==> src/rtl/mash_dsm_nch.sv <==
// mash_dsm_nch: multi-channel MASH delta-sigma requantiser.
// Each channel splits an unsigned sample into integer and fractional parts.
// The fractional part drives a run-time selectable MASH cascade: bypass, 1, 1-1 or 1-1-1.
// The carry-derived correction is added to the mid-scale-centred integer part.
// The result is saturated to a signed DAC_BW-bit code.
// State advances only on an accepted AXI-stream beat.
module mash_dsm_nch #(
  parameter int          NUM_CH    = 2,
  parameter int          WIDTH     = 16,
  parameter int          FRAC_BW   = 12,
  parameter int          DAC_BW    = 5,
  parameter logic [15:0] LFSR_SEED = 16'hACE1
) (
  input  logic                       aclk,
  input  logic                       arst_n,
  input  logic [1:0]                 mode,
  input  logic                       dither_enable,
  input  logic [NUM_CH*WIDTH-1:0]    s_axis_data_tdata,
  input  logic                       s_axis_data_tvalid,
  output logic                       s_axis_data_tready,
  output logic [NUM_CH*DAC_BW-1:0]   m_axis_data_tdata,
  output logic                       m_axis_data_tvalid,
  input  logic                       m_axis_data_tready,
  output logic [NUM_CH-1:0]          sat_flag,
  input  logic                       sat_clear
);

  localparam int INT_BW  = WIDTH - FRAC_BW;
  localparam int OW      = INT_BW + 3;
  localparam int SAT_MAX = (1 << (DAC_BW - 1)) - 1;
  localparam int SAT_MIN = -(1 << (DAC_BW - 1));
  localparam logic signed [OW-1:0] MID = OW'(1 << (INT_BW - 1));

  // Zero-extend a carry bit into the signed correction width.
  function automatic logic signed [OW-1:0] bit_ext(input logic b);
    return {{(OW-1){1'b0}}, b};
  endfunction

  logic        m_tvalid_reg;
  logic [15:0] lfsr_reg;
  logic [15:0] lfsr_next;
  logic [1:0]  last_mode_reg;
  logic        accept;
  logic        restart;
  logic        dith_bit;

  // No bubble: a new beat may enter whenever the output slot is empty or draining.
  assign s_axis_data_tready = !m_tvalid_reg || m_axis_data_tready;
  assign accept             = s_axis_data_tvalid && s_axis_data_tready;
  // A mode change makes every stage start from zero on that beat.
  assign restart            = (mode != last_mode_reg);
  assign dith_bit           = dither_enable & lfsr_reg[0];
  // Right-shifting Fibonacci LFSR (x^16+x^14+x^13+x^11+1); bit 0 is the dither output.
  assign lfsr_next          = {lfsr_reg[0] ^ lfsr_reg[2] ^ lfsr_reg[3] ^ lfsr_reg[5], lfsr_reg[15:1]};
  assign m_axis_data_tvalid = m_tvalid_reg;

  // Shared control state: output valid, dither LFSR and the last accepted mode.
  always_ff @(posedge aclk or negedge arst_n) begin
    if (!arst_n) begin
      m_tvalid_reg  <= 1'b0;
      lfsr_reg      <= LFSR_SEED;
      last_mode_reg <= 2'b00;
    end else begin
      if (accept) begin
        m_tvalid_reg  <= 1'b1;
        lfsr_reg      <= lfsr_next;
        last_mode_reg <= mode;
      end else if (m_axis_data_tready) begin
        m_tvalid_reg  <= 1'b0;
      end
    end
  end

  genvar gi;
  generate
    for (gi = 0; gi < NUM_CH; gi++) begin : g_ch
      logic [FRAC_BW-1:0]     e1_reg, e2_reg, e3_reg;
      logic [FRAC_BW-1:0]     e1_eff, e2_eff, e3_eff;
      logic [FRAC_BW-1:0]     e1_new, e2_new, e3_new;
      logic                   c2_z1_reg, c3_z1_reg, c3_z2_reg;
      logic                   c2_z1_eff, c3_z1_eff, c3_z2_eff;
      logic                   c1, c2, c3;
      logic [INT_BW-1:0]      x_int;
      logic [FRAC_BW-1:0]     x_frac;
      logic signed [OW-1:0]   n_val;
      logic signed [OW-1:0]   out_val;
      logic signed [31:0]     out_ext;
      logic [DAC_BW-1:0]      code_next;
      logic [DAC_BW-1:0]      code_reg;
      logic                   sat_now;
      logic                   sat_reg;

      assign x_int  = s_axis_data_tdata[gi*WIDTH+FRAC_BW +: INT_BW];
      assign x_frac = s_axis_data_tdata[gi*WIDTH +: FRAC_BW];

      // Cascade arithmetic, correction term and saturation for one channel.
      always_comb begin
        e1_eff    = restart ? '0 : e1_reg;
        e2_eff    = restart ? '0 : e2_reg;
        e3_eff    = restart ? '0 : e3_reg;
        c2_z1_eff = restart ? 1'b0 : c2_z1_reg;
        c3_z1_eff = restart ? 1'b0 : c3_z1_reg;
        c3_z2_eff = restart ? 1'b0 : c3_z2_reg;
        {c1, e1_new} = {1'b0, e1_eff} + {1'b0, x_frac} + {{FRAC_BW{1'b0}}, dith_bit};
        {c2, e2_new} = {1'b0, e2_eff} + {1'b0, e1_new};
        {c3, e3_new} = {1'b0, e3_eff} + {1'b0, e2_new};
        n_val = '0;
        case (mode)
          2'b01: n_val = bit_ext(c1);
          2'b10: n_val = bit_ext(c1) + bit_ext(c2) - bit_ext(c2_z1_eff);
          2'b11: n_val = bit_ext(c1) + bit_ext(c2) - bit_ext(c2_z1_eff)
                       + bit_ext(c3) - (bit_ext(c3_z1_eff) <<< 1) + bit_ext(c3_z2_eff);
          default: n_val = '0;
        endcase
        out_val   = signed'({3'b000, x_int}) - MID + n_val;
        out_ext   = 32'(out_val);
        sat_now   = 1'b0;
        code_next = out_ext[DAC_BW-1:0];
        if (out_ext > SAT_MAX) begin
          sat_now   = 1'b1;
          code_next = DAC_BW'(SAT_MAX);
        end else if (out_ext < SAT_MIN) begin
          sat_now   = 1'b1;
          code_next = DAC_BW'(SAT_MIN);
        end
      end

      // Modulator state; stages unused by the current mode are parked at zero.
      always_ff @(posedge aclk or negedge arst_n) begin
        if (!arst_n) begin
          e1_reg    <= '0;
          e2_reg    <= '0;
          e3_reg    <= '0;
          c2_z1_reg <= 1'b0;
          c3_z1_reg <= 1'b0;
          c3_z2_reg <= 1'b0;
        end else if (accept) begin
          e1_reg    <= (mode == 2'b00) ? '0 : e1_new;
          e2_reg    <= mode[1] ? e2_new : '0;
          e3_reg    <= (&mode) ? e3_new : '0;
          c2_z1_reg <= mode[1] & c2;
          c3_z1_reg <= (&mode) & c3;
          c3_z2_reg <= (&mode) & c3_z1_eff;
        end
      end

      // Output code register; holds while the downstream stalls.
      always_ff @(posedge aclk or negedge arst_n) begin
        if (!arst_n) begin
          code_reg <= '0;
        end else if (accept) begin
          code_reg <= code_next;
        end
      end

      // Sticky saturation flag; a saturating beat beats a simultaneous clear.
      always_ff @(posedge aclk or negedge arst_n) begin
        if (!arst_n) begin
          sat_reg <= 1'b0;
        end else if (accept && sat_now) begin
          sat_reg <= 1'b1;
        end else if (sat_clear) begin
          sat_reg <= 1'b0;
        end
      end

      assign m_axis_data_tdata[gi*DAC_BW +: DAC_BW] = code_reg;
      assign sat_flag[gi]                           = sat_reg;
    end
  endgenerate

endmodule

==> config.mk <==
export PLATFORM = asap7
export DESIGN_NAME = mash_dsm_nch
export DESIGN_NICKNAME = d
export VERILOG_FILES = /design/src/rtl/mash_dsm_nch.sv
export SDC_FILE = /design/constraint.sdc
export NUM_CORES = 1
export LEC_CHECK = 0
export ABC_CLOCK_PERIOD_IN_PS = 3340
export BUFFER_PORTS_ARGS = -buffer_cell BUFx2_ASAP7_75t_R
export CAP_MARGIN = 20
export CORE_UTILIZATION = 65
export CORNER = TC
export CTS_CLUSTER_SIZE = 28
export DETAILED_ROUTE_END_ITERATION = 8
export PLACE_DENSITY = 0.86
export SYNTH_ARGS = -nofsm -noshare
export SYNTH_HDL_FRONTEND = slang
export SYNTH_SLANG_ARGS = --single-unit
export TNS_END_PERCENT = 20
==> constraint.sdc <==
# times in ps, capacitances in fF
create_clock -name aclk -period 3340 [get_ports aclk]
set_input_delay 167 -clock aclk [delete_from_list [all_inputs] [get_ports aclk]]
set_output_delay 167 -clock aclk [all_outputs]
set_load 2 [all_outputs]
After elaboration in Yosys (flattened, before gate mapping)
Cells that the tools add are included.
{ "op_classes": {"n_shift": 0, "muxes": 33, "mul": 0, "reduce_logical": 10, "n_bitwise": 10, "div_mod_pow": 0, "n_eq_ne": 4, "magnitude_cmp": 4, "addsub": 22} }
{ "ops": {"columns": ["cell", "count"], "rows": [
  ["$mux W12", 12],
  ["$add A12 B12 Y13", 6],
  ["$pmux W7 S3", 2],
  ["$add A13 B1 Y13", 2],
  ["$mux W5", 4],
  ["$mux W1", 15],
  ["$add A5 B7 Y7", 2],
  ["$gt A7 B5 Y1 const B", 2],
  ["$lt A7 B5 Y1 const B", 2],
  ["$add A5 B2 Y6", 2],
  ["$sub A4 B3 Y5", 2],
  ["$sub A4 B4 Y5 const B", 2],
  ["$add A3 B2 Y4", 2],
  ["$and A1 B1 Y1", 7],
  ["$reduce_bool A2 Y1", 3],
  ["$sub A2 B1 Y3", 2],
  ["$add A1 B1 Y2", 2],
  ["$eq A2 B2 Y1 const B", 2],
  ["$logic_and A1 B1 Y1", 3],
  ["$xor A1 B1 Y1", 3],
  ["$eq A2 B1 Y1 const B", 1],
  ["$logic_not A2 Y1", 1],
  ["$ne A2 B2 Y1", 1],
  ["$reduce_and A2 Y1", 1],
  ["other kinds (2)", 2]
]} }
{ "totals": {"rom_bits": 0, "output_inout_bits": 14, "input_bits": 40, "wordCells": 102, "latch_bits": 0, "n_memories": 0, "ff_bits": 109, "mem_bits_rw": 0} }

Logic depth before layout (Yosys ltp)
Gate-level depths: netlist of run 1.
{ "logic_depth": {"ltp_word": 17, "mapped_depth": 39} }

Worst setup path before layout of run 1
No wires, ideal clock.
{ "synth_path": {"kind": "input-to-reg", "from": "input port mode[1]", "to": "register g_ch[1].code_reg[4]", "setup_slack_ps": 1987.5, "arrival_ps": 1333.4, "required_ps": 3320.9, "setup_time_ps": 19.1, "path_stages": 39, "cell_sequence": "BUFx6f > XOR2x2 > NAND2x1 > BUFx2 > BUFx2 > BUFx2 > BUFx2 > BUFx2 > OR3x1 > INVx1 > FAx1 > OR2x2 > AO21x1 > AO21x1 > OA21x2 > FAx1 > INVx1 > FAx1 > [... 3 more ...] > OR2x2 > NAND2x1 > AND3x1 > AO221x1 > OR3x1 > MAJx2 > OAI21x1 > MAJx2 > MAJx2 > FAx1 > NAND2x1 > OA211x2 > OAI21x1 > INVx1 > FAx1 > AND4x1 > OA31x2 > OA31x2"} }
{ "synth_between": {"elab_chain_len": 15} }
{ "synth_lines": {"columns": ["element", "line", "text"], "rows": [
  ["start, declared", "16", "input logic [1:0] mode,"],
  ["parallel branches: the longest is 10 deep, another holds $add A12 B12 Y13", null, null],
  ["$pmux W7 S3 (*)", "108", "case (mode)"],
  ["$add A5 B7 Y7 (*)", "115", "out_val = signed'({3'b000, x_int}) - MID + n_val;"],
  ["$lt A7 B5 Y1", "122", "end else if (out_ext < SAT_MIN) begin"],
  ["$mux W5", "122", null],
  ["$mux W5 (*)", "119", "if (out_ext > SAT_MAX) begin"],
  ["end signal, assigned", "152", "code_reg <= code_next;"],
  ["end, declared", "89", "logic [DAC_BW-1:0] code_reg;"]
]} }
Every way passes the cells marked *.
A chain may end at the register's enable or synchronous reset.

Final worst setup path of run 1
Ends and elaborated chain as after synthesis.

==> metrics, run 1 <==
share of the synthesized area in the top cell type 25.98%; cts bufs inserted 9; sequential-to-total area share from yosys stat 25.98%; Reg2Reg Depth 34; FFs w/ async S/R, synth 100.0%; Clock Latency Late Sink 71 ps; Final Hold Viols 0; crit path kind input port to flop; worst relative slew slack 23.63%; final setup violation count 0; clock tree root driver cell BUFx4; most used cell, CP FAx1; top post-synthesis cells by area DFFASRHQNx1 26%, XNOR2x2 7.4%, AO21x1 4.9%, AND3x1 4.1%, OR3x1 4.1%; drt wl/cell 2.202 microns; multi-input logic area 105.0 sq um; die span in x 17.50 microns; FF+latch count, synth 107; CTS Hold Buffers Added 0; Req. time, crit path 3392 ps; Initial Util 65.69%; Startpoint Class input port; Slew Viols, Final 0; CTS max path bufs 2; final RePlAce weighted congestion 0.5669; share of cells above drive strength 1 28.82%; Final #Nets 1359; setup TNS 0 ps; R2R setup slack 2052 ps; Ys Warns 1; H-Tree Depth 3; Core ar. 237.7 sq um; worst reg2reg path endpoint g_ch[1].code_reg[4]; final core occ 69.52%; # Post-CTS Setup Buffers 0; die area 306.2 sq um; peak supply drop 0.3883 mV; outcome completed; Worst Hold Class flop to flop; FMAX 739.6 MHz; maxcap violations 0; vias 11700; DRC viols 0; ANT nets after route 0; Mapped Area 156.1 sq um; Syn-to-layout area delta 5.827%; row cnt 57; CP max-delay cell FAx1; via/cell ratio 8.267; post-synth top area cell DFFASRHQNx1; worst r2r src last_mode_reg[1]; Max stage delay on crit path 99 ps; Sink Count 107; global route total overflow 0; Worst Path Arrival 1404 ps; Slew @ Worst Pin 244.4 ps; CP startpoint mode[1]; min Tclk post-route 1352 ps; largest net degree at the start of global routing 60; CTS tree built; # port buffers 50; syn avg cell area 0.1317 sq um; drt pass-1 iters 4; Setup crit end g_ch[1].code_reg[4]; pre-CTS WS 1930 ps; antenna cells 0; Worst setup EP type flop; final wirelength 3116 microns; first-pass GRT wire length 5098 microns; layout filler cell count 1267; Final Worst Setup Slack 1988 ps; Worst-path clk slew 33 ps; sequential cell area 40.56 sq um; leak pwr 115.6 nW; dpl hpwl 2259 microns; Synth cell types 48; unrepaired setup endpoints after global routing no; Tcrit/Tclk final 40.48%; CTS resizes 0; vias in the first global route 10680; Primary FF master, synth DFFASRHQNx1; Synth Instances 1186; Top Ports 54; All-Layer GR Usage 12.50%; CP max FO 26; clk_skew 6.036 ps; PwrDens 1084 nW/um^2; overall die height 17.50 microns; Starting DRT DRC Count 341
==> area by class of cell <==
class / instances / area share [%]
tie: 109 / 2.885
inverter: 123 / 3.265
tap: 114 / 2.012
sequential: 107 / 24.55
multi-input combinational: 889 / 63.56
timing repair buffer: 57 / 2.585
clock inverter: 6 / 0.4853
clock buffer: 10 / 0.6618
==> synth_stat cells (2+ instances only) <==
cell	count
MAJx2	16
NAND3x1	5
OA22x2	4
DFFASRHQNx1	107
OA33x2	2
AO32x1	19
XOR2x2	17
OAI21x1	26
OR5x1	5
AND4x2	2
OAI22x1	43
AO21x1	87
AOI21x1	25
OR3x1	74
BUFx6f	4
INVx1	122
OA21x2	44
XNOR2x1	7
AND4x1	20
FAx1	23
NAND2x2	2
AOI211x1	11
AND3x1	74
XNOR2x2	72
AOI22x1	6
AO22x1	20
AO211x2	10
OA31x2	10
AO31x2	13
AO33x2	3
AND2x2	54
NAND2x1	54
OR4x1	17
BUFx2	58
AOI221x1	3
BUFx3	3
NOR2x1	38
AO221x1	21
OR2x2	30
OA211x2	19
NOR3x1	9
==> cell families (layout without fill, tap and decap cells) <==
group | Yosys count | after routing | synth area share, %
AO/OA/AOI/OAI | 367 | 367 | 30.03
XOR/XNOR | 96 | 96 | 9.926
adder cells (fa/ha/maj) | 39 | 39 | 4.351
buffers and inverters | 188 | 196 | 6.705
flip-flops | 107 | 107 | 25.98
other | 2 | 109 | 0.05603
AND/OR/NAND/NOR | 387 | 387 | 22.95
==> report_power, final <==
group	internal [W]	switching, W
registers	0.0000434	0.00000898
logic	0.0000480	0.0000576
clock network	0.00000699	0.0000140
==> per-layer routing <==
layer | vias up | global-route usage [%] | routed length [microns]
M1 | 4306 | - | -
M2 | 6536 | 29.00 | 1018
M3 | 788 | 27.73 | 1692
M4 | 66 | 1.694 | 342
M5 | 2 | 2.018 | 63
M6 | 0 | 0 | 0
M7 | - | 0 | 0
==> cells in the final DEF, fill, tap and decap left out, types with 38 or more instances in the layout <==
cell | synthesis | routed
XNOR2x2 | 72 | 72
NAND2x1 | 54 | 54
AO21x1 | 87 | 87
OA21x2 | 44 | 44
OR3x1 | 74 | 74
NOR2x1 | 38 | 38
AND2x2 | 54 | 54
TIEHIx1 | 1 | 107
AND3x1 | 74 | 74
OAI22x1 | 43 | 43
BUFx2 | 58 | 49
INVx1 | 122 | 122
DFFASRHQNx1 | 107 | 107
==> critical path, delay by kind of cell <==
family,cells,cell delay [ps]
AND/OR/NAND/NOR,8,215
buffers and inverters,4,109
adder cells (fa/ha/maj),9,424
AO/OA/AOI/OAI,13,392
XOR/XNOR,1,80
==> stage by stage <==
| step | cells | hold slack (ps) | cell area [sq um] | total power, W |
|---|---|---|---|---|
| 6_report | 1415 | 55.61 | 165.2 | 0.0001790 |
| 5_1_grt | 1415 | 57.81 | 165.2 | 0.0001855 |
| 4_1_cts | 1415 | 55.68 | 165.2 | 0.0001785 |
| 3_5_place_dp | 1399 | 56.83 | 163.3 | 0.0001581 |
| 3_3_place_gp | 1399 | 55.57 | 163.3 | 0.0001562 |
| 2_1_floorplan | 1293 | 53.89 | 160.8 | 0.0001475 |
==> worst min-delay path by stage <==
stage | from | endpoint | depth (start not counted)
floorplan | g_ch[0].e2_reg[3] | g_ch[0].e2_reg[3] | 1
global placement | g_ch[0].e2_reg[3] | g_ch[0].e2_reg[3] | 1
detailed placement | g_ch[1].e1_reg[7] | g_ch[1].e1_reg[7] | 1
CTS | lfsr_reg[9] | lfsr_reg[9] | 1
global route | lfsr_reg[4] | lfsr_reg[4] | 1
finish | lfsr_reg[14] | lfsr_reg[14] | 1
Power figures use the tool's default switching activity.
==> run 2: changes to the inputs <==
Settings changed: ABC_CLOCK_PERIOD_IN_PS 3340 to 1139, CORE_UTILIZATION 65 to 57, PLACE_DENSITY 0.86 to 0.8.
Clock period 3340 ps to 1139 ps, I/O delays scaled along.
==> run 2 against run 1 <==
Compared with the run above:
- worst hold slack lost 47 ps
- clock skew grew 1.5 ps
- non-clock buffer count grew 47
- first-iteration DRC count grew 2.1%
- cell area grew 3.3%
- core utilization shrank 6.8 points
- final cell count grew 3.9%
- register-to-register slack lost 2000 ps
- wire length grew 3.8%
- critical path type is now flop to flop
- critical endpoint unchanged
- total power grew to 3.1 times the previous value
==> metrics, run 2 (same netlist as run 1, synthesis figures left out) <==
outcome completed; drt wl/cell 2.201 microns (about the same); uppermost layer routed M5; die area 344.1 sq um (+12%); M4 Routed Length 393 microns (+15%); FMAX 894.9 MHz; final RePlAce weighted congestion 0.5786 (+2.1%); CTS tree built; All-Layer GR Usage 11.40% (-1.1 points); CTS max path bufs 2 (unchanged); H-Tree Depth 3 (unchanged); largest net degree at the start of global routing 56 (-6.7%); Sink Count 107 (unchanged); M3 routed WL 1716 microns (+1.4%); Tcrit/Tclk final 98.11%; routed length on M2 1057 microns (+3.8%); # port buffers 50 (unchanged); crit path kind flop to flop; Core ar. 272.2 sq um (+15%); Initial Util 57.37% (-8.3 points); Slew Viols, Final 0 (unchanged); Max stage delay on crit path 77 ps (-23 ps); via/cell ratio 8.154 (-1.4%); dpl hpwl 2313 microns (+2.4%); drt pass-1 iters 4 (unchanged); CP max-delay cell DFFASRHQNx1; global route total overflow 0 (unchanged); Req. time, crit path 1192 ps (-2200 ps); worst path buffer plus inverter count 4 (unchanged); Top Ports 54 (unchanged); worst relative slew slack 31.79% (+8.2 points); PwrDens 3208 nW/um^2 (+200%); row cnt 61 (+7.0%); final setup violation count 0 (unchanged); unrepaired setup endpoints after global routing yes; Starting DRT DRC Count 348 (+2.1%); Syn-to-layout area delta 9.301%; most common cell after layout, fill and taps aside INVx1; antenna cells 0 (unchanged); Slew @ Worst Pin 218.3 ps (-26.11 ps); final core occ 62.71% (-6.8 points); Inst Count DP 1426 (+1.9%); clk_skew 7.490 ps (+1.454 ps); Worst Hold Class input port to async pin; vias in the first global route 10860 (+1.6%); Final #Nets 1406 (+3.5%); overall die height 18.55 microns (+6.0%); cts bufs inserted 9 (unchanged); most used cell, CP FAx1; WHS 8.333 ps (-47.28 ps); commonest cells after routing, fill and taps aside 120 x INVx1, 107 x DFFASRHQNx1, 107 x TIEHIx1; peak supply drop 1.395 mV (+260%); Worst-path clk slew 34 ps (about the same); DRC viols 0 (unchanged); min Tclk post-route 1117 ps; first-pass GRT wire length 5204 microns (+2.1%); vias 11990 (+2.5%); die span in x 18.55 microns (+6.0%); Startpoint Class flop; clock tree root driver cell BUFx4; fin cells 1470 (+3.9%); maxcap violations 0 (unchanged); final wirelength 3235 microns (+3.8%); Worst setup EP type flop; leak pwr 122.9 nW (+6.3%); Final Hold Viols 0 (unchanged); Worst Path Arrival 1171 ps (-233 ps); share of cells above drive strength 1 31.53% (+2.7 points); Clock Latency Late Sink 73 ps (+3 ps); CP max FO 4 (-85%); CP delay by family, top adder cells; ANT nets after route 0 (unchanged)
## run 2: cell types whose count changed in the layout (fill, tap and decap cells not counted), moves of 2 or more
cell / previous run / this run
INVx5: 2 / 0
INVx2: 1 / 3
AND2x2: 54 / 52
INVx1: 122 / 120
BUFx6f: 0 / 3
BUFx3: 8 / 50
CKINVDCx5p33: 0 / 2
AND2x4: 1 / 3
## run 2: worst reg2reg max path: cells and delay by family, from the launching register on
kind	cells	stage delay, ps
xor+xnor	1	40
flops	1	77
compound gates	13	341
simple gates	8	208
buf+inv	4	89
fa+ha+maj	9	345
## run 2: worst paths after layout
check                                           start             endpoint  slack [ps]  cells past startpoint
worst max register to register       last_mode_reg[0]  g_ch[1].code_reg[4]          22                     35
worst min-delay path                           arst_n          lfsr_reg[4]           8                      1
min in group aclk               s_axis_data_tdata[12]  g_ch[0].code_reg[0]          29                      3
max in group asynchronous                      arst_n          lfsr_reg[0]         923                      2
worst max-delay path                 last_mode_reg[0]  g_ch[1].code_reg[4]          22                     35
worst min register to register      g_ch[0].e2_reg[3]    g_ch[0].e2_reg[3]          54                      1
## run 2: cell type report
class	count	area (sq um)
repair buffers	104	8.748
well taps	122	3.558
multi-input cells	889	105.2
clock inverters	6	1.283
clock buffers	10	1.123
fillers	1395	101.5
inverters	123	5.424
tie cells	109	4.768
flip-flops and latches	107	40.56
## run 2: per-stage QoR
step | total power, W | cell area (sq um) | setup WS (ps) | setup TNS, ps
global route | 0.0005672 | 170.7 | -4.872 | -8.850
floorplan | 0.0004359 | 161.6 | -31.47 | -53.33
CTS | 0.0005368 | 168.2 | -11.80 | -11.80
finish | 0.0005474 | 170.7 | 21.54 | 0
global placement | 0.0004669 | 165.6 | -0.6455 | -0.6455
detailed placement | 0.0004713 | 165.6 | -14.01 | -19.04
## run 2: what timing repair did
action                     CTS  global route
hold buffers                 0             0
setup buffers                2            25
pin swaps                    2            31
resized for setup            0             4
gates cloned                 0             1
setup endpoints to repair    3             7
## run 2: layer usage
| layer | GRT usage (%) | up-vias |
|---|---|---|
| M4 | 1.825 | 80 |
| M7 | 0 | - |
| M1 | - | 4401 |
| M6 | 0 | 0 |
| M2 | 26.36 | 6671 |
| M3 | 25.00 | 835 |
| M5 | 2.066 | 0 |
## run 2: power breakdown
| group | internal, W | switching, W | leakage, nW |
|---|---|---|---|
| Clock | 0.0000217 | 0.0000434 | 2.20 |
| Sequential | 0.000127 | 0.0000264 | 17.8 |
| Combinational | 0.000155 | 0.000174 | 103 |
| Total | 0.000303 | 0.000244 | 123 |
==> run 3: changes to the inputs <==
Settings changed: ABC_AREA from default to 1, CORE_UTILIZATION 57 to 56, PLACE_DENSITY 0.8 to 0.79, RECOVER_POWER from default to 50.
==> run 3 against run 2 <==
Compared with the run above:
- final cell count decreased by 10%
- combinational power fell by 29%
- worst setup slack improved by 59 ps
- critical path depth is 4 lower
- first-iteration DRC count shrank 55%
- sequential power is 12% lower
- sequential share of layout area grew 4.7 points
- fmax is 5.6% higher
- via count is 23% lower
- non-clock buffer count down 48
- sequential cell count did not move
- largest power group unchanged
==> metrics, run 3 <==
vias 9283 (-23%); drt wl/cell 1.798 microns (-18%); # Post-CTS Setup Buffers 0 (-2); overall power 0.0004321 W (-21%); sequential-to-total area share from yosys stat 30.97% (+5.0 points); Clock Latency Late Sink 73 ps (about the same); unrepaired setup endpoints after global routing no; M4 usage 3.138% (+1.3 points); layout filler cell count 1269 (-9.0%); min Tclk post-route 1058 ps (-59.46 ps); most used cell, CP FAx1; vias in the first global route 8535 (-21%); Top Ports 54 (unchanged); global route total overflow 0 (unchanged); CTS resizes 0 (unchanged); Core ar. 230.2 sq um (-15%); post-synth top area cell DFFASRHQNx1; All-Layer GR Usage 9.801% (-1.6 points); Worst Path Arrival 1115 ps (-56 ps); FF+latch count, synth 107 (unchanged); Startpoint Class flop; Synth Instances 1064 (-10%); CTS tree built; H-Tree Depth 3 (unchanged); clk_skew 7.705 ps (+0.2145 ps); DRC viols 0 (unchanged); CTS max path bufs 2 (unchanged); share of cells above drive strength 1 18.39% (-13 points); Req. time, crit path 1196 ps (+4 ps); share of the synthesized area in the top cell type 30.97% (+5.0 points); Synth cell types 39 (-19%); Slew Viols, Final 0 (unchanged); most common cell after layout, fill and taps aside INVx1; R2R setup slack 81 ps (+59 ps); antenna cells 0 (unchanged); # port buffers 50 (unchanged); busiest layer in global routing M2; overall die height 17.29 microns (-6.8%); Worst Hold Class input port to flop; worst relative slew slack 15.04% (-17 points); drt pass-1 iters 4 (unchanged); worst path buffer plus inverter count 7 (+3); setup TNS 0 ps (unchanged); final wirelength 2372 microns (-27%); clock tree root driver cell BUFx4; largest net degree at the start of global routing 62 (+11%); WHS 8.164 ps (-0.1690 ps); Mapped Area 131.0 sq um (-16%); die span in x 17.29 microns (-6.8%); CTS Hold Buffers Added 0 (unchanged); crit path kind flop to flop; Final #Nets 1265 (-10%); GR Util M3 19.27% (-5.7 points); cts bufs inserted 9 (unchanged); M2 usage 24.25% (-2.1 points); Final Hold Viols 0 (unchanged); Starting DRT DRC Count 155 (-55%); CP delay by family, top adder cells; CP max FO 21 (+17); FFs w/ async S/R, synth 100.0% (unchanged); Tcrit/Tclk final 92.89% (-5.2 points); Primary FF master, synth DFFASRHQNx1; syn avg cell area 0.1231 sq um (-6.5%); dpl hpwl 1743 microns (-25%); outcome completed; Slew @ Worst Pin 271.9 ps (+53.61 ps); row cnt 56 (-8.2%); count leader, synth INVx1; CP max-delay cell FAx1; via/cell ratio 7.038 (-14%); maxcap violations 0 (unchanged); Max stage delay on crit path 91 ps (+15 ps); ANT nets after route 0 (unchanged); peak supply drop 1.248 mV (-11%); PwrDens 3033 nW/um^2 (-5.4%); Sink Count 107 (unchanged); Worst setup EP type flop; final RePlAce weighted congestion 0.5568 (-3.8%); commonest cells after routing, fill and taps aside 229 x INVx1, 107 x DFFASRHQNx1, 107 x TIEHIx1; FMAX 945.2 MHz (+5.6%); die area 299.0 sq um (-13%); Syn-to-layout area delta 8.784%; Worst-path clk slew 38 ps (+3 ps); Initial Util 56.88% (-0.49 points); first-pass GRT wire length 3947 microns (-24%); leak pwr 96.87 nW (-21%); Ys Warns 1 (unchanged); final setup violation count 0 (unchanged); top post-synthesis cells by area DFFASRHQNx1 31%, INVx1 7.7%, OAI21x1 6.9%, NOR2x1 6.2%, XOR2x2 5.6%; Post-synth top cells 230 x INVx1, 107 x DFFASRHQNx1, 93 x NOR2x1, 77 x OAI21x1, 69 x AO21x1
run 3: cell types whose count changed in the layout (fill, tap and decap cells not counted), moves of 23 or more:
cell,delta
XOR2x2,+29
OAI21x1,+51
OR2x2,-23
BUFx3,-46
NOR2x1,+55
OR3x1,-36
AND3x1,-47
INVx1,+109
XNOR2x2,-64
run 3: worst paths after layout:
kind,start,to,cells past startpoint
worst max-delay path,last_mode_reg[0],g_ch[0].code_reg[3],31
worst min-delay path,s_axis_data_tvalid,g_ch[0].e3_reg[11],3
worst max register to register,last_mode_reg[0],g_ch[0].code_reg[3],31
worst min register to register,lfsr_reg[6],lfsr_reg[6],1
max in group asynchronous,arst_n,lfsr_reg[0],2
min in group asynchronous,arst_n,g_ch[1].e1_reg[7],1
run 3: cell families after synthesis:
logic type / count (synthesis) / synth area share, %
xor+xnor: 57 / 7.013
other cells: 2 / 0.06679
fa+ha+maj: 30 / 4.286
simple gates: 305 / 22.20
buf+inv: 268 / 9.963
flops: 107 / 30.97
compound gates: 295 / 25.50
run 3: final cells by class:
cell class,count,area [sq um],share of cell area (%)
Multi-Input combinational cell,687,77.27,54.24
Sequential cell,107,40.56,28.47
Inverter,232,10.19,7.153
Tie cell,109,4.768,3.346
Timing Repair Buffer,56,4.214,2.957
Tap cell,112,3.266,2.292
Clock inverter,7,1.283,0.9005
Clock buffer,9,0.9185,0.6447
run 3: metal layers:
| layer | routed length, microns | share of wire, % | vias to the layer above |
|---|---|---|---|
| M7 | 0 | 0 | - |
| M6 | 0 | 0 | 0 |
| M5 | 31 | 1.3 | 0 |
| M4 | 268 | 11 | 27 |
| M3 | 1134 | 48 | 533 |
| M2 | 937 | 40 | 5180 |
| M1 | - | - | 3543 |
run 3: stage by stage:
step	cells	worst slack [ps]	area [sq um]	util (%)
floorplan	1171	88.52	135.7	-
global placement	1303	88.37	140.3	60.94
detailed placement	1303	70.03	140.3	60.94
CTS	1319	76.42	142.5	61.89
global route	1319	33.16	142.5	61.88
finish	1319	81.00	142.5	61.88
run 3: power by group:
part	switching [W]	internal, W
combinational	0.000135	0.0000971
clock	0.0000453	0.0000197
sequential	0.0000155	0.000119
total	0.000196	0.000236
run 3: worst register-to-register path, delay by kind of cell, from the launching register on:
| family | cells | stage delay [ps] |
|---|---|---|
| XOR/XNOR | 1 | 48 |
| flip-flops | 1 | 72 |
| adder cells (fa/ha/maj) | 10 | 474 |
| AND/OR/NAND/NOR | 6 | 151 |
| AO/OA/AOI/OAI | 7 | 132 |
| buffers and inverters | 7 | 168 |
